This design was run with modified .lib files in place of the original ASAP7 PDK's. Gate delays, capacitances and power were changed (see the excerpt below), so these are not the results of the original ASAP7. The PDK's .lef, .gds and wire RC files are unchanged.

===== config.mk =====
export PLATFORM = asap7
export DESIGN_NAME = mbus_rx_channel_filter
export DESIGN_NICKNAME = d
export VERILOG_FILES = /design/src/rtl/mbus_rx_channel_filter.sv
export SDC_FILE = /design/constraint.sdc
export NUM_CORES = 1
export LEC_CHECK = 0
export BUFFER_PORTS_ARGS = -buffer_cell BUFx2_ASAP7_75t_R
export CORE_UTILIZATION = 53
export CORNER = WC
export DETAILED_ROUTE_END_ITERATION = 10
export HOLD_SLACK_MARGIN = 5.0
export PLACE_DENSITY = 0.78
export SETUP_SLACK_MARGIN = 15.0
export SLEW_MARGIN = 15
export SYNTH_ARGS = -nofsm -noshare
export SYNTH_HDL_FRONTEND = slang
export SYNTH_SLANG_ARGS = --single-unit
export WC_NLDM_LIB_FILES = /design/modified/asap7sc7p5t_AO_RVT_SS_nldm_211120.lib /design/modified/asap7sc7p5t_INVBUF_RVT_SS_nldm_220122.lib /design/modified/asap7sc7p5t_OA_RVT_SS_nldm_211120.lib /design/modified/asap7sc7p5t_SIMPLE_RVT_SS_nldm_211120.lib /design/modified/asap7sc7p5t_SEQ_RVT_SS_nldm_220123.lib

===== constraint.sdc =====
# times in ps, capacitances in fF
create_clock -name CLK_EXT -period 880 [get_ports CLK_EXT]
set_input_delay 44 -clock CLK_EXT [delete_from_list [all_inputs] [get_ports CLK_EXT]]
set_output_delay 44 -clock CLK_EXT [all_outputs]
set_load 2 [all_outputs]

===== src/rtl/mbus_rx_channel_filter.sv =====
// RX-side channel filter between the bus node RX port and the host RX port.
// Broadcast messages on channels selected by DROP_MASK are acknowledged
// locally. All other messages are forwarded to the host over a registered
// four-phase handshake. A host-ACK timeout keeps a stalled host from hanging
// the node. Saturating drop and timeout counters are exported for debug.
module mbus_rx_channel_filter #(
    parameter int unsigned FUNC_WIDTH  = 4,
    parameter int unsigned ADDR_WIDTH  = 32,
    parameter int unsigned NUM_CH      = 16,
    parameter int unsigned ACK_TIMEOUT = 1024,
    parameter int unsigned TMR_WIDTH   = 11,
    parameter int unsigned CNT_WIDTH   = 16
) (
    input  logic                  CLK_EXT,
    input  logic                  RESETn,
    input  logic                  MASTER_EN,
    input  logic [NUM_CH-1:0]     DROP_MASK,
    input  logic [ADDR_WIDTH-1:0] NODE_RX_ADDR,
    input  logic                  NODE_RX_BROADCAST,
    input  logic                  NODE_RX_REQ,
    output logic                  NODE_RX_ACK,
    output logic                  HOST_RX_REQ,
    input  logic                  HOST_RX_ACK,
    output logic                  TIMEOUT,
    output logic [CNT_WIDTH-1:0]  DROP_COUNT,
    output logic [CNT_WIDTH-1:0]  TIMEOUT_COUNT
);

    // Timer value on which the timeout fires; meaningless when ACK_TIMEOUT is 0.
    localparam logic [TMR_WIDTH-1:0] TmrLast = TMR_WIDTH'(ACK_TIMEOUT - 1);
    localparam bit                   TmrEn   = (ACK_TIMEOUT != 0);

    typedef enum logic [1:0] {
        StIdle,
        StHostReq,
        StAckNode,
        StDrain
    } state_e;

    state_e                 state_q, state_d;
    logic [TMR_WIDTH-1:0]   timer_q, timer_d;
    logic                   node_ack_q, node_ack_d;
    logic                   host_req_q, host_req_d;
    logic                   timeout_q, timeout_d;
    logic [CNT_WIDTH-1:0]   drop_cnt_q, drop_cnt_d;
    logic [CNT_WIDTH-1:0]   to_cnt_q, to_cnt_d;

    logic match;
    logic unused_addr;

    // Only the function field selects the channel; upper address bits are ignored.
    assign match       = MASTER_EN & NODE_RX_BROADCAST & DROP_MASK[NODE_RX_ADDR[FUNC_WIDTH-1:0]];
    assign unused_addr = ^NODE_RX_ADDR[ADDR_WIDTH-1:FUNC_WIDTH];

    // Next-state logic for the handshake FSM, timer and counters.
    always_comb begin
        state_d    = state_q;
        timer_d    = timer_q;
        node_ack_d = node_ack_q;
        host_req_d = host_req_q;
        timeout_d  = 1'b0;
        drop_cnt_d = drop_cnt_q;
        to_cnt_d   = to_cnt_q;

        unique case (state_q)
            StIdle: begin
                // A host still holding ACK from an earlier message blocks acceptance.
                if (NODE_RX_REQ && !HOST_RX_ACK) begin
                    if (match) begin
                        state_d    = StAckNode;
                        node_ack_d = 1'b1;
                        if (drop_cnt_q != '1) begin
                            drop_cnt_d = drop_cnt_q + CNT_WIDTH'(1);
                        end
                    end else begin
                        state_d    = StHostReq;
                        host_req_d = 1'b1;
                        timer_d    = '0;
                    end
                end
            end
            StHostReq: begin
                if (!NODE_RX_REQ) begin
                    // Node withdrew: never ack a message it no longer offers.
                    state_d    = StDrain;
                    host_req_d = 1'b0;
                end else if (HOST_RX_ACK) begin
                    state_d    = StAckNode;
                    host_req_d = 1'b0;
                    node_ack_d = 1'b1;
                end else if (TmrEn && (timer_q == TmrLast)) begin
                    state_d    = StAckNode;
                    host_req_d = 1'b0;
                    node_ack_d = 1'b1;
                    timeout_d  = 1'b1;
                    if (to_cnt_q != '1) begin
                        to_cnt_d = to_cnt_q + CNT_WIDTH'(1);
                    end
                end else begin
                    timer_d = timer_q + TMR_WIDTH'(1);
                end
            end
            StAckNode: begin
                if (!NODE_RX_REQ) begin
                    state_d    = StDrain;
                    node_ack_d = 1'b0;
                end
            end
            StDrain: begin
                // Absorbs a late host ACK after a timeout or withdrawal.
                if (!HOST_RX_ACK) begin
                    state_d = StIdle;
                end
            end
            default: begin
                state_d = StIdle;
            end
        endcase
    end

    // State and output registers with synchronous active-low reset.
    always_ff @(posedge CLK_EXT) begin
        if (!RESETn) begin
            state_q    <= StIdle;
            timer_q    <= '0;
            node_ack_q <= 1'b0;
            host_req_q <= 1'b0;
            timeout_q  <= 1'b0;
            drop_cnt_q <= '0;
            to_cnt_q   <= '0;
        end else begin
            state_q    <= state_d;
            timer_q    <= timer_d;
            node_ack_q <= node_ack_d;
            host_req_q <= host_req_d;
            timeout_q  <= timeout_d;
            drop_cnt_q <= drop_cnt_d;
            to_cnt_q   <= to_cnt_d;
        end
    end

    assign NODE_RX_ACK   = node_ack_q;
    assign HOST_RX_REQ   = host_req_q;
    assign TIMEOUT       = timeout_q;
    assign DROP_COUNT    = drop_cnt_q;
    assign TIMEOUT_COUNT = to_cnt_q;

endmodule


===== asap7_excerpts/config.mk =====
# Some lines of asap7/config.mk
# A value set with ?= is a default, which the design's own settings replace.
export DONT_USE_CELLS          = *x1p*_ASAP7* *xp*_ASAP7*
export DONT_USE_CELLS          += SDF* ICG*
export MIN_ROUTING_LAYER       ?= M2
export MIN_CLK_ROUTING_LAYER   ?= M4
export MAX_ROUTING_LAYER       ?= M7

===== asap7_excerpts/tech.lef =====
# Some lines of asap7/lef/asap7_tech_1x_201209.lef
LAYER M1
  TYPE ROUTING ;
  DIRECTION VERTICAL ;
  PITCH 0.036 ;
  WIDTH 0.018 ;
END M1
LAYER M2
  TYPE ROUTING ;
  DIRECTION HORIZONTAL ;
  WIDTH 0.018 ;
  PITCH 0.045 0.036 ;
END M2
LAYER M3
  TYPE ROUTING ;
  DIRECTION VERTICAL ;
  PITCH 0.036 ;
  WIDTH 0.018 ;
END M3
LAYER M4
  TYPE ROUTING ;
  DIRECTION HORIZONTAL ;
  PITCH 0.048 ;
  WIDTH 0.024 ;
END M4
LAYER M5
  TYPE ROUTING ;
  DIRECTION VERTICAL ;
  PITCH 0.048 ;
  WIDTH 0.024 ;
END M5
LAYER M6
  TYPE ROUTING ;
  DIRECTION HORIZONTAL ;
  PITCH 0.064 ;
  WIDTH 0.032 ;
END M6
LAYER M7
  TYPE ROUTING ;
  DIRECTION VERTICAL ;
  PITCH 0.064 ;
  WIDTH 0.032 ;
  TYPE ROUTING ;
  DIRECTION VERTICAL ;
END M7
# Some lines of asap7/lef/asap7sc7p5t_28_R_1x_220121a.lef
SITE asap7sc7p5t
  CLASS CORE ;
  SIZE 0.054 BY 0.270 ;
END asap7sc7p5t

===== asap7_excerpts/setRC.tcl =====
# Some lines of asap7/setRC.tcl
# kohm/um and fF/um, for estimates until the routed wires are extracted.
set_layer_rc -layer M2 -resistance 4.62311E-02 -capacitance 1.84542E-01
set_layer_rc -layer M3 -resistance 3.63251E-02 -capacitance 1.53955E-01
set_layer_rc -layer M4 -resistance 2.03083E-02 -capacitance 1.89434E-01
set_layer_rc -layer M5 -resistance 1.93005E-02 -capacitance 1.71593E-01
set_layer_rc -layer M6 -resistance 1.18619E-02 -capacitance 1.76146E-01
set_layer_rc -layer M7 -resistance 1.25311E-02 -capacitance 1.47030E-01
set_wire_rc -signal -resistance 3.23151E-02 -capacitance 1.73323E-01
set_wire_rc -clock -resistance 5.13971E-02 -capacitance 1.44549E-01

===== asap7_excerpts/modified/cells.lib =====
/* Modified .lib (not the original ASAP7 values) */
/* Excerpt of the modified library that the flow read. Cells: for some kinds of gate, the type with
   the most instances after synthesis (run 1). Some cells of the worst setup path after layout (run
   1) are included. Some of that path's arcs have their delay table, with only the index points near
   the path's slews and loads. Where several tables fit an arc's edges, the slowest sets its delay;
   tables that set no delay on this path are left out. The other tables are samples, cut to their
   first index points. All files have the units and conditions of the first. Everything else is left
   out. */
/* /design/modified/asap7sc7p5t_AO_RVT_SS_nldm_211120.lib (modified) */
library (asap7sc7p5t_AO_RVT_SS_nldm_211120) {
  delay_model : table_lookup;
  capacitive_load_unit (1,ff);
  leakage_power_unit : "1pW";
  time_unit : "1ps";
  voltage_unit : "1V";
  nom_voltage : 0.63;
  lu_table_template (delay_template_7x7_x1) {
    variable_1 : input_net_transition;
    variable_2 : total_output_net_capacitance;
  }
  cell (AO21x1_ASAP7_75t_R) {
    area : 0.08748;
    leakage_power () {
      value : 1292.41;
    }
    pin (Y) {
      direction : output;
      function : "(A1 * A2) + (B)";
      timing () {
        related_pin : "A1";
        timing_sense : positive_unate;
        timing_type : combinational;
        cell_rise (delay_template_7x7_x1) {
          index_1 ("5, 10, 20");
          index_2 ("0.72, 1.44, 2.88");
          values ( \
            "22.568, 27.3703, 36.218", \
            "23.7228, 28.528, 37.3744", \
            "25.9565, 30.7303, 39.5797" \
          );
        }
      }
    }
    pin (A1) {
      direction : input;
      capacitance : 0.504216;
    }
    pin (A2) {
      direction : input;
      capacitance : 0.517687;
    }
    pin (B) {
      direction : input;
      capacitance : 0.518558;
    }
  }
}
/* /design/modified/asap7sc7p5t_INVBUF_RVT_SS_nldm_220122.lib (modified) */
library (asap7sc7p5t_INVBUF_RVT_SS_nldm_211120) {
  lu_table_template (delay_template_7x7_x1) {
    variable_1 : input_net_transition;
    variable_2 : total_output_net_capacitance;
  }
  power_lut_template (power_template_7x7_x1) {
    variable_1 : input_transition_time;
    variable_2 : total_output_net_capacitance;
  }
  cell (BUFx2_ASAP7_75t_R) {
    area : 0.0729;
    leakage_power () {
      value : 1678.45;
    }
    pin (Y) {
      direction : output;
      function : "A";
      timing () {
        related_pin : "A";
        timing_sense : positive_unate;
        timing_type : combinational;
        cell_rise (delay_template_7x7_x1) {
          index_1 ("5, 10");
          index_2 ("1.44, 2.88");
          values ( \
            "22.4545, 27.3284", \
            "24.1999, 29.0956" \
          );
        }
      }
      internal_power () {
        related_pin : "A";
        rise_power (power_template_7x7_x1) {
          index_1 ("5, 10");
          index_2 ("1.44, 2.88, 5.76");
          values ( \
            "0.22868, 0.239096, 0.247247", \
            "0.225518, 0.235585, 0.243823" \
          );
        }
      }
    }
    pin (A) {
      direction : input;
      capacitance : 0.48624;
    }
  }
  cell (INVx1_ASAP7_75t_R) {
    area : 0.04374;
    leakage_power () {
      value : 459.653;
    }
    pin (Y) {
      direction : output;
      function : "!A";
      timing () {
        related_pin : "A";
        timing_sense : negative_unate;
        timing_type : combinational;
        cell_rise (delay_template_7x7_x1) {
          index_1 ("5, 10");
          index_2 ("0.72, 1.44, 2.88");
          values ( \
            "10.4328, 15.3545, 25.0726", \
            "12.2908, 17.2464, 26.9757" \
          );
        }
      }
      internal_power () {
        related_pin : "A";
        rise_power (power_template_7x7_x1) {
          index_1 ("5, 10, 20");
          index_2 ("0.72, 1.44");
          values ( \
            "0.140941, 0.143117", \
            "0.136912, 0.140014", \
            "0.132296, 0.13444" \
          );
        }
      }
    }
    pin (A) {
      direction : input;
      capacitance : 0.410924;
    }
  }
}
/* /design/modified/asap7sc7p5t_OA_RVT_SS_nldm_211120.lib (modified) */
library (asap7sc7p5t_OA_RVT_SS_nldm_211120) {
  lu_table_template (delay_template_7x7_x1) {
    variable_1 : input_net_transition;
    variable_2 : total_output_net_capacitance;
  }
  cell (OA211x2_ASAP7_75t_R) {
    area : 0.11664;
    leakage_power () {
      value : 1346.83;
    }
    pin (Y) {
      direction : output;
      function : "(A1 * B * C) + (A2 * B * C)";
      timing () {
        related_pin : "A1";
        timing_sense : positive_unate;
        timing_type : combinational;
        cell_rise (delay_template_7x7_x1) {
          index_1 ("5, 10");
          index_2 ("1.44, 2.88");
          values ( \
            "45.0223, 52.7865", \
            "46.6735, 54.4186" \
          );
        }
      }
    }
    pin (A1) {
      direction : input;
      capacitance : 0.457043;
    }
    pin (A2) {
      direction : input;
      capacitance : 0.486217;
    }
    pin (B) {
      direction : input;
      capacitance : 0.368591;
    }
    pin (C) {
      direction : input;
      capacitance : 0.378908;
    }
  }
}
/* /design/modified/asap7sc7p5t_SIMPLE_RVT_SS_nldm_211120.lib (modified) */
library (asap7sc7p5t_SIMPLE_RVT_SS_nldm_211120) {
  lu_table_template (delay_template_7x7_x1) {
    variable_1 : input_net_transition;
    variable_2 : total_output_net_capacitance;
  }
  cell (AND2x2_ASAP7_75t_R) {
    area : 0.08748;
    leakage_power () {
      value : 2506.89;
    }
    pin (Y) {
      direction : output;
      function : "(A * B)";
    }
    pin (A) {
      direction : input;
      capacitance : 0.357997;
    }
    pin (B) {
      direction : input;
      capacitance : 0.39231;
    }
  }
  cell (AND2x4_ASAP7_75t_R) {
    area : 0.1458;
    pin (Y) {
      direction : output;
      function : "(A * B)";
      timing () {
        related_pin : "B";
        timing_sense : positive_unate;
        timing_type : combinational;
        cell_rise (delay_template_7x7_x1) {
          index_1 ("20, 40, 80, 160");
          index_2 ("2.88, 5.76");
          values ( \
            "39.6346, 46.6392", \
            "47.3356, 54.3266", \
            "58.3349, 65.5312", \
            "73.4969, 80.9964" \
          );
        }
      }
    }
    pin (A) {
      direction : input;
      capacitance : 0.76225;
    }
    pin (B) {
      direction : input;
      capacitance : 0.731898;
    }
  }
  cell (NAND2x1_ASAP7_75t_R) {
    area : 0.08748;
    leakage_power () {
      value : 785.323;
    }
    pin (Y) {
      direction : output;
      function : "(!A) + (!B)";
      timing () {
        related_pin : "A";
        timing_sense : negative_unate;
        timing_type : combinational;
        cell_rise (delay_template_7x7_x1) {
          index_1 ("5, 10");
          index_2 ("0.72, 1.44");
          values ( \
            "14.4924, 19.0877", \
            "16.0842, 20.719" \
          );
        }
      }
    }
    pin (A) {
      direction : input;
      capacitance : 0.739919;
    }
    pin (B) {
      direction : input;
      capacitance : 0.739555;
    }
  }
  cell (NOR2x1_ASAP7_75t_R) {
    area : 0.08748;
    leakage_power () {
      value : 703.316;
    }
    pin (Y) {
      direction : output;
      function : "(!A * !B)";
      timing () {
        related_pin : "A";
        timing_sense : negative_unate;
        timing_type : combinational;
        cell_rise (delay_template_7x7_x1) {
          index_1 ("5, 10, 20");
          index_2 ("0.72, 1.44, 2.88");
          values ( \
            "20.6382, 27.5203, 41.1344", \
            "23.0537, 29.9869, 43.6569", \
            "27.2353, 34.2203, 47.9735" \
          );
        }
      }
    }
    pin (A) {
      direction : input;
      capacitance : 0.770968;
    }
    pin (B) {
      direction : input;
      capacitance : 0.783636;
    }
  }
  cell (OR2x2_ASAP7_75t_R) {
    area : 0.08748;
    pin (Y) {
      direction : output;
      function : "(A) + (B)";
      timing () {
        related_pin : "A";
        timing_sense : positive_unate;
        timing_type : combinational;
        cell_fall (delay_template_7x7_x1) {
          index_1 ("20, 40, 80");
          index_2 ("2.88, 5.76, 11.52, 23.04");
          values ( \
            "58.9369, 70.3054, 90.2205, 127.73", \
            "65.3235, 76.7564, 96.6505, 134.182", \
            "76.0233, 87.6492, 107.802, 145.372" \
          );
        }
      }
    }
    pin (A) {
      direction : input;
      capacitance : 0.515607;
    }
    pin (B) {
      direction : input;
      capacitance : 0.530635;
    }
  }
  cell (OR3x1_ASAP7_75t_R) {
    area : 0.08748;
    leakage_power () {
      value : 1057.53;
    }
    pin (Y) {
      direction : output;
      function : "(A) + (B) + (C)";
    }
    pin (A) {
      direction : input;
      capacitance : 0.598605;
    }
    pin (B) {
      direction : input;
      capacitance : 0.556884;
    }
    pin (C) {
      direction : input;
      capacitance : 0.557452;
    }
  }
  cell (OR4x2_ASAP7_75t_R) {
    area : 0.11664;
    pin (Y) {
      direction : output;
      function : "(A) + (B) + (C) + (D)";
      timing () {
        related_pin : "C";
        timing_sense : positive_unate;
        timing_type : combinational;
        cell_fall (delay_template_7x7_x1) {
          index_1 ("40, 80");
          index_2 ("1.44, 2.88");
          values ( \
            "100.146, 109.808", \
            "109.192, 118.856" \
          );
        }
      }
    }
    pin (A) {
      direction : input;
      capacitance : 0.602121;
    }
    pin (B) {
      direction : input;
      capacitance : 0.553467;
    }
    pin (C) {
      direction : input;
      capacitance : 0.550882;
    }
    pin (D) {
      direction : input;
      capacitance : 0.570381;
    }
  }
  cell (XNOR2x1_ASAP7_75t_R) {
    area : 0.17496;
    leakage_power () {
      value : 2127.12;
    }
    pin (Y) {
      direction : output;
      function : "(A * B) + (!A * !B)";
      timing () {
        related_pin : "B";
        timing_sense : negative_unate;
        timing_type : combinational;
        when : "!A";
        cell_rise (delay_template_7x7_x1) {
          index_1 ("20, 40, 80");
          index_2 ("0.72, 1.44, 2.88");
          values ( \
            "31.4572, 39.4407, 55.1459", \
            "38.3311, 47.5334, 63.625", \
            "47.5764, 58.8784, 78.4479" \
          );
        }
      }
    }
    pin (A) {
      direction : input;
      capacitance : 1.212;
    }
    pin (B) {
      direction : input;
      capacitance : 1.21967;
    }
  }
}
/* /design/modified/asap7sc7p5t_SEQ_RVT_SS_nldm_220123.lib (modified) */
library (asap7sc7p5t_SEQ_RVT_SS_nldm_220123) {
  lu_table_template (delay_template_7x7) {
    variable_1 : input_net_transition;
    variable_2 : total_output_net_capacitance;
  }
  power_lut_template (passive_power_template_7x1) {
    variable_1 : input_transition_time;
  }
  cell (DFFHQNx1_ASAP7_75t_R) {
    area : 0.2916;
    leakage_power () {
      value : 1794.5;
    }
    pin (QN) {
      direction : output;
      function : "IQN";
      timing () {
        related_pin : "CLK";
        timing_sense : non_unate;
        timing_type : rising_edge;
        cell_fall (delay_template_7x7) {
          index_1 ("40, 80");
          index_2 ("1.44, 2.88");
          values ( \
            "102.932, 117.98", \
            "115.158, 130.198" \
          );
        }
      }
    }
    pin (CLK) {
      direction : input;
      capacitance : 0.446638;
      internal_power () {
        when : "(!D * !QN)";
        fall_power (passive_power_template_7x1) {
          index_1 ("5, 10");
          values ( \
            "0.424224, 0.422247" \
          );
        }
      }
    }
    pin (D) {
      direction : input;
      capacitance : 0.524726;
    }
    ff (IQN,IQNN) {
      clocked_on : "CLK";
      next_state : "!D";
    }
  }
}

# results with the modified .lib
======== Word-level counts from Yosys, hierarchy flattened ========
Index checks and enable logic that the tools add are counted.
W data, S select, Z words.
storage, ports and cells
  register bits after elaboration ......... 48
  bits of input ports ..................... 54
  output and inout port bits .............. 35
  word-level logic and storage cells ...... 75
cells by class
  add/subtract/negate cells ............... 3
  order comparisons ....................... 1
  equal/unequal tests ..................... 16
  mux-type cells .......................... 30
  bitwise operators ....................... 6
  reduce and logical (&&, ||, !) cells .... 12
operators with widths
  operator                 count
  $mux W11                 5
  $add A16 B1 Y16 const B  2
  $ne A16 B16 Y1 const B   2
  $pmux W11 S2             1
  $ne A2 B2 Y1 const B     8
  $mux W2                  7
  $mux W1                  13
  $reduce_and A4 Y1        3
  $reduce_and A6 Y1        2
  $add A11 B1 Y11 const B  1
  $eq A11 B10 Y1 const B   1
  $pmux W2 S4              1
  $lt A4 B5 Y1 const B     1
  $reduce_and A5 Y1        1
  $bmux W1 S4              1
  $eq A2 B2 Y1 const B     2
  $ne A4 B4 Y1 const B     1
  $not A1 Y1               4
  $reduce_or A4 Y1         1
  $ne A3 B3 Y1 const B     1
  $pmux W1 S3              1
  $reduce_bool A3 Y1       1
  $and A1 B1 Y1            2
  $eq A2 B1 Y1 const B     1
  other kinds (5)          5

======== Logic depth before layout (Yosys ltp) ========
Gate-level depths: netlist (run 1).
  depth after elaboration ................. 6
  mapped depth ............................ 9
  gate-level depth less buffers ........... 6

======== Worst setup path after synthesis (run 1) ========
OpenSTA, ideal clock, no wires.
  path type ............................... reg-to-reg
  from .................................... reg timer_q[3]
  to ...................................... reg to_cnt_q[10] (netlist: TIMEOUT_COUNT[10])
  library setup time ...................... 31.5 ps
  data arrival time ....................... 660.4 ps
  required time ........................... 848.5 ps
  slack ................................... 188.1 ps
  cell stages (with the launch flop) ...... 9
  path buffers ............................ 2
  period minus slack after synthesis ...... 691.9 ps
  path through ............................ DFFHQNx1 -> OR5x2 -> OR5x2 -> OR2x2 -> BUFx6f -> OR4x2 -> OAI21x1 -> AND3x1 -> BUFx2
on the way
  word-level cells in the longest chain between the ends .. 2
RTL lines
  item                         line  source
  start, declared              41    logic [TMR_WIDTH-1:0] timer_q, timer_d;
  start signal, assigned       133   timer_q <= timer_d;
  $eq A11 B10 Y1               91    end else if (TmrEn && (timer_q == TmrLast)) begin
  $reduce_and A5 Y1 (no line)  -
  end signal, assigned         138   to_cnt_q <= to_cnt_d;
  end, declared                46    logic [CNT_WIDTH-1:0] to_cnt_q, to_cnt_d;
No other way between the ends.
A chain may end at the register's enable or synchronous reset.

======== Worst setup path after layout (run 1) ========
  from .................................... reg timer_q[3]
  to ...................................... reg to_cnt_q[6] (netlist: TIMEOUT_COUNT[6])
The elaborated chain is that of the path after synthesis.

======== Cells and area after synthesis (run 1), for the excerpt's cell types ========
cells by type
  cell              count  area (um^2)
  INVx1             58     2.537
  DFFHQNx1          48     13.997
  BUFx2             41     2.989
  OR3x1             28     2.449
  OA211x2           19     2.216
  AND2x2            19     1.662
  AO21x1            15     1.312
  NAND2x1           14     1.225
  NOR2x1            8      0.700
  OR2x2             8      0.700
  XNOR2x1           6      1.050
  OR4x2             5      0.583
  AND2x4            3      0.437
  other types (20)  95     11.197
  total             367    43.055

======== Cell delays on the worst setup path of the routed design (run 1) ========
With extracted wires. A load is pins plus wire; the timer also models wire resistance, so a delay can differ from the table's value at that load.
start of the path
  path type ............................... reg-to-reg
  clock arrival at the launching flip-flop .. 75.8 ps
arc by arc
  cell      arc      edge in and out  wire delay to the input (ps)  input slew (ps)  load (fF)  cell delay (ps)  arrival at the output (ps)
  DFFHQNx1  CLK->QN  rise->fall       0.0                           60.3             2.60       121.1            196.8
  OR5x2     E->Y     fall->fall       0.2                           60.6             3.78       141.8            338.8
  OR5x2     D->Y     fall->fall       0.7                           61.8             4.13       143.3            482.8
  OR2x2     A->Y     fall->fall       0.2                           64.6             7.71       89.8             572.9
  OR4x2     C->Y     fall->fall       0.9                           67.2             2.81       115.3            689.1
  XNOR2x1   B->Y     fall->rise       0.3                           47.0             0.84       41.6             731.0
  AND2x4    B->Y     rise->rise       0.1                           50.4             0.66       44.8             775.8
end of the path
  data arrival time ....................... 775.9 ps
  required time ........................... 936.3 ps
  slack ................................... 160.4 ps

# results with the modified .lib
==> flow_metrics.env, run 1 <==
export IMPL_r2r_start="timer_q[3]"
export IMPL_worst_slew_pin_slew_ps=183
export IMPL_ys_top_cells_by_area="DFFHQNx1 33%, BUFx2 6.9%, INVx1 5.9%"
export IMPL_htreeDepth=2
export IMPL_fmax_mhz=1390
export IMPL_clk_latency_ps=78
export IMPL_nFillCells=431
export IMPL_pwr_share_comb_pct=22.2
export IMPL_dr_first_iter_drc_count=41
export IMPL_tns_ps=0
export IMPL_cts_sinks=48
export IMPL_seq_area_um2=14.0
export IMPL_final_common_cell="BUFx2"
export IMPL_critPathMaxFanout=10
export IMPL_ant_nets=0
export IMPL_grt_overflow_total=0
export IMPL_fin_crit_ps=720
export IMPL_total_power_uw=98.7
export IMPL_p_per_area_nw_per_um2=2110
export IMPL_cell_internal_pwr_uw=70.3
export IMPL_dr_pass1_iters=4
export IMPL_seq_area_frac_synth_pct=32.5
export IMPL_synth_simple_area_share_pct=30.0
export IMPL_synth_comb_area_leader="simple AND/OR/NAND/NOR gates"
export IMPL_layout_common_cells="65 x BUFx2, 58 x INVx1, 48 x DFFHQNx1"
export IMPL_clkPwrFrac_pct=26.4
export IMPL_dieArea_um2=121
export IMPL_vdd_drop_max_mv=0.864
export IMPL_clockBufferDepth=2
export IMPL_slew_violations=0
export IMPL_pre_cts_ws_ps=167
export IMPL_synth_top_area_share_pct=32.5
export IMPL_rsz0062_at_grt="no"
export IMPL_switching_power_uw=27.9
export IMPL_hpwl_um=555
export IMPL_numPortBuffers=60
export IMPL_total_leakage_power_uw=0.462
export IMPL_finalCritPeriodShare_pct=81.8
export IMPL_grt_max_degree=42
export IMPL_syn_to_final_growth_pct=8.84
export IMPL_synth_flop_cell="DFFHQNx1"
export IMPL_drv_cap=0
export IMPL_drive_gt1_share_pct=36.4
export IMPL_syn_area_um2=43.1
export IMPL_cts_setup_buffers=0
export IMPL_crit_start="timer_q[3]"
export IMPL_worstSetupPathType="reg2reg"
export IMPL_hold_start="NODE_RX_REQ"
export IMPL_initial_utilization_pct=53.9
export IMPL_route_detailed_drc=0
export IMPL_hold_buffers=0
export IMPL_vias=3113
export IMPL_cts_inserted_buffers=5
export IMPL_viasPerCell=6.78
export IMPL_synth_top_area_cell="DFFHQNx1"
export IMPL_cp_arrival_ps=776
export IMPL_timing_final_ws_setup_ps=160
export IMPL_synth_adder_area_share_pct=0
export IMPL_hold_viol=0
export IMPL_cts_root_buf="BUFx2"
export IMPL_switching_share_pct=28.2
export IMPL_relSlewSlack_pct=42.8
export IMPL_nets=447
export IMPL_cp_required_ps=936
export IMPL_status="finished clean"
export IMPL_power_frac_seq_pct=51.4
export IMPL_worstSetupEndpointType="flop"
export IMPL_synth_nets=421
export IMPL_ys_async_sr_fraction_pct=0
export IMPL_clkTransAtPathRegs_ps=63
export IMPL_cts_resized=0
export IMPL_setup_viol=0
export IMPL_routedWlPerCell_um=1.59
export IMPL_syn_area_per_cell_um2=0.117
export IMPL_coreArea_um2=79.9
export IMPL_dieHeight_um=11.0
export IMPL_rows=33
export IMPL_multi_input_area_um2=23.2
export IMPL_finClkSkew_ps=8.85
export IMPL_wl_um=731
export IMPL_synth_ff_latch_count=48
export IMPL_syn_inst=367
export IMPL_synth_cell_types=33
export IMPL_first_global_vias=2986
export IMPL_gp_congestion=0.557
export IMPL_cts_tree="built"
export IMPL_synth_xor_area_share_pct=2.44
export IMPL_ioPinCount=89
export IMPL_die_w_um=11.0
export IMPL_synth_warnings=1
export IMPL_synth_compound_area_share_pct=21.5
export IMPL_grt_pass1_wl_um=1270
export IMPL_hold_path_class="in2reg"
export IMPL_crit_path_start_kind="flop"
export IMPL_track_usage_pct=7.68
export IMPL_n_antenna_cell=0
## per-stage QoR
stage	instance area [um2]	util, %	hold slack [ps]	std cells
global route	46.9	58.7	31.6	459
finish	46.9	58.7	34.5	459
global placement	46.3	58.0	90.7	452
CTS	46.9	58.7	32.2	459
detailed placement	46.3	58.0	90.7	452
floorplan	43.1	-	74.2	367
## registers in the layout, indices dropped and copies added (netlist names)
signal         flops
DROP_COUNT        16
TIMEOUT_COUNT     16
state_q            2
HOST_RX_REQ        1
NODE_RX_ACK        1
TIMEOUT            1
timer_q           11
## cell usage after synthesis, types with 3 or more instances
cell type	instances
INVx1	58
DFFHQNx1	48
BUFx2	41
OR3x1	28
AND2x2	19
OA211x2	19
AND3x1	18
AO21x1	15
NAND2x1	14
OAI21x1	14
OA21x2	12
OR4x1	11
NOR2x1	8
OR2x2	8
OR5x1	7
XNOR2x1	6
OR4x2	5
AND4x1	4
AOI211x1	4
AOI21x1	4
AOI221x1	4
AND2x4	3
AO22x1	3
OR5x2	3
## area by class of cell
class / count / area share (%)
Multi-Input combinational cell: 217 / 49.6
Clock buffer: 5 / 0.778
Timing Repair Buffer: 62 / 9.71
Tap cell: 66 / 4.11
Clock inverter: 2 / 0.436
Inverter: 59 / 5.54
Sequential cell: 48 / 29.9
## cell families (layout without fill, tap and decap cells)
kind of cell	count (synthesis)	after routing
DFF	48	48
buffers and inverters	102	128
AOI/OAI and AO/OA	78	78
and+or+nand+nor	133	133
xor gates and xnor gates	6	6
## routing by layer
metal,GRT usage [%],wire length (um)
M2,16.7,287
M3,15.6,358
M4,3.11,64
M5,1.85,20
M6,0,0
M7,0,0
## worst paths after layout
| path | to | slack [ps] | cells after the start |
|---|---|---|---|
| setup / recovery | TIMEOUT_COUNT[6] | 160 | 6 |
| hold reg to reg | DROP_COUNT[15] | 89 | 1 |
| setup reg to reg | TIMEOUT_COUNT[6] | 160 | 6 |
| hold / removal | state_q[0] | 35 | 4 |
## power groups by stage
stage                     clock network (uW)  logic [uW]  registers [uW]
final                                   26.1        21.9            50.7
after global routing                    27.8        23.0            50.9
after CTS                               26.4        21.9            50.7
after detailed placement                   0        21.9            52.7
after global placement                     0        21.7            52.8
after floorplan                            0        20.9            51.5
## worst max-delay path: stages, from the launching register on
cell and delay (ps):
DFFHQNx1 121, OR5x2 142, OR5x2 143, OR2x2 90, OR4x2 115, XNOR2x1 42, AND2x4 45
Note: power is estimated with default switching activity, not from simulation.
==> run 2, diff against run 1 <==
CORE_UTILIZATION = 49   (was 53)
PLACE_DENSITY = 0.76   (was 0.78)
clock period = 580 ps   (was 880 ps; I/O delays follow)
# results with the modified .lib
==> run 2 against run 1 <==
  * The flow now finishes with violations (negative setup slack)
  * Clock skew increased by 0.99 ps
  * Via count is 4.5% higher
  * Combinational power rose by 93%
  * Global-route usage up 0.24 points
  * Fmax grew 12%
  * Count of clock-buffer cells in the layout is 1 higher
  * Worst hold slack lost 14 ps
  * Routed wire length grew 8.9%
  * Utilization up 2.5 points
  * Die area up 6.6%
  * Final area increased by 12%
  * Largest cell class unchanged
  * Largest power group unchanged
==> flow_metrics.env, run 2 (synthesis gave the netlist of run 1 again) <==
export IMPL_status="complete, but fails checks"
export IMPL_violations="negative setup slack"
export IMPL_cts_sinks=48
export IMPL_cts_root_buf="BUFx2"
export IMPL_gp_congestion=0.523
export IMPL_dr_pass1_iters=3
export IMPL_dr_first_iter_drc_count=95
export IMPL_timing_final_ws_setup_ps=-62.5
export IMPL_hold_start="NODE_RX_REQ"
export IMPL_clk_latency_ps=79
export IMPL_clockBufferDepth=2
export IMPL_rows=34
export IMPL_clkTransAtPathRegs_ps=62
export IMPL_viasPerCell=6.33
export IMPL_cp_arrival_ps=696
export IMPL_reg2reg_slack_ps=-62
export IMPL_total_power_uw=161
export IMPL_hpwl_um=623
export IMPL_relSlewSlack_pct=42.3
export IMPL_grt_pass1_wl_um=1360
export IMPL_routedWlPerCell_um=1.55
export IMPL_grt_overflow_total=0
export IMPL_crit_start="timer_q[2]"
export IMPL_cp_required_ps=634
export IMPL_hold_path_end="state_q[0]"
export IMPL_initial_utilization_pct=50.2
export IMPL_syn_to_final_growth_pct=21.9
export IMPL_ant_nets=0
export IMPL_vias=3253
export IMPL_critPathMaxFanout=5
export IMPL_setup_viol=24
export IMPL_route_detailed_drc=0
export IMPL_coreArea_um2=85.8
export IMPL_vdd_drop_max_mv=1.09
export IMPL_finalCritPeriodShare_pct=111
export IMPL_nets=499
export IMPL_dieHeight_um=11.4
export IMPL_htreeDepth=2
export IMPL_ioPinCount=89
export IMPL_nFillCells=443
export IMPL_dp_cells=495
export IMPL_crit_path_start_kind="flop"
export IMPL_worst_slew_pin_slew_ps=185
export IMPL_hold_viol=0
export IMPL_first_global_vias=3121
export IMPL_worstSetupEndpointType="flop"
export IMPL_drive_gt1_share_pct=45.5
export IMPL_worstSetupPathType="reg2reg"
export IMPL_fin_crit_ps=642
export IMPL_holdPathStages=4
export IMPL_cts_tree="built"
export IMPL_finClkSkew_ps=9.84
export IMPL_grt_max_degree=42
export IMPL_hold_path_class="in2reg"
export IMPL_layout_common_cells="65 x BUFx2, 58 x INVx1, 48 x DFFHQNx1, 48 x BUFx3, 28 x OR3x1"
export IMPL_fin_cells=514
export IMPL_r2r_cells=6
export IMPL_timing_hold_ws_ps=20.8
export IMPL_fmax_mhz=1560
export IMPL_wl_um=796
export IMPL_die_w_um=11.4
export IMPL_final_common_cell="BUFx2"
export IMPL_track_usage_pct=7.92
export IMPL_regToRegEndpoint="TIMEOUT_COUNT[6]"
export IMPL_utilization_pct=61.2
export IMPL_cts_inserted_buffers=5
export IMPL_r2r_start="timer_q[2]"
export IMPL_drv_cap=0
export IMPL_total_leakage_power_uw=0.583
export IMPL_p_per_area_nw_per_um2=3080
export IMPL_numPortBuffers=60
export IMPL_slew_violations=0
export IMPL_n_antenna_cell=0
export IMPL_rsz0062_at_grt="yes"
export IMPL_dieArea_um2=129
-- run 2: repair_timing --
action,4_1_cts,5_1_grt
pin swaps,26,16
setup endpoints to repair,34,37
gates resized for setup,4,7
setup buffers,9,3
cloned,1,0
hold buffers,0,0
-- run 2: worst max path at each step --
stage                              endpoint  slack [ps]
after floorplan           TIMEOUT_COUNT[10]        -106
after CTS                  TIMEOUT_COUNT[6]         -63
after detailed placement   TIMEOUT_COUNT[9]         -83
after global placement     TIMEOUT_COUNT[9]         -77
final                      TIMEOUT_COUNT[6]         -62
after global routing       TIMEOUT_COUNT[6]         -75
-- run 2: through the flow --
step / area (um2) / TNS, ps / worst slack (ps)
2_1_floorplan: 43.5 / -2040 / -106
3_3_place_gp: 50.2 / -782 / -76.6
3_5_place_dp: 50.2 / -883 / -82.8
4_1_cts: 52.0 / -695 / -62.6
5_1_grt: 52.5 / -1077 / -74.8
6_report: 52.5 / -737 / -62.5
-- run 2: layer usage --
layer | wire length (um) | vias to the layer above | global-route usage, %
M6 | 0 | 0 | 0
M3 | 365 | 176 | 15.5
M1 | - | 1380 | -
M4 | 84 | 23 | 3.07
M7 | 0 | - | 0
M2 | 323 | 1674 | 18.2
M5 | 22 | 0 | 1.82
-- run 2: cell type report --
cell class | count | area [um2] | share of cell area [%]
repair buffers | 113 | 9.30 | 17.7
well taps | 68 | 1.98 | 3.78
clock buffers | 6 | 0.481 | 0.917
multi-input cells | 218 | 23.9 | 45.5
flip-flops and latches | 48 | 14.0 | 26.7
inverters | 59 | 2.60 | 4.95
clock inverters | 2 | 0.233 | 0.445
-- run 2: report_power, final --
group / internal, uW / switching, uW
combinational: 24.0 / 17.7
clock: 19.0 / 25.3
sequential: 74.2 / 0.664
total: 117 / 43.6
-- run 2: worst max-delay path, cell delays in order, from the launching register on --
cell      delay (ps)
DFFHQNx1         118
OR5x2            111
OR5x2            130
OR2x6             72
OR4x2            103
XNOR2x1           41
AND2x4            44
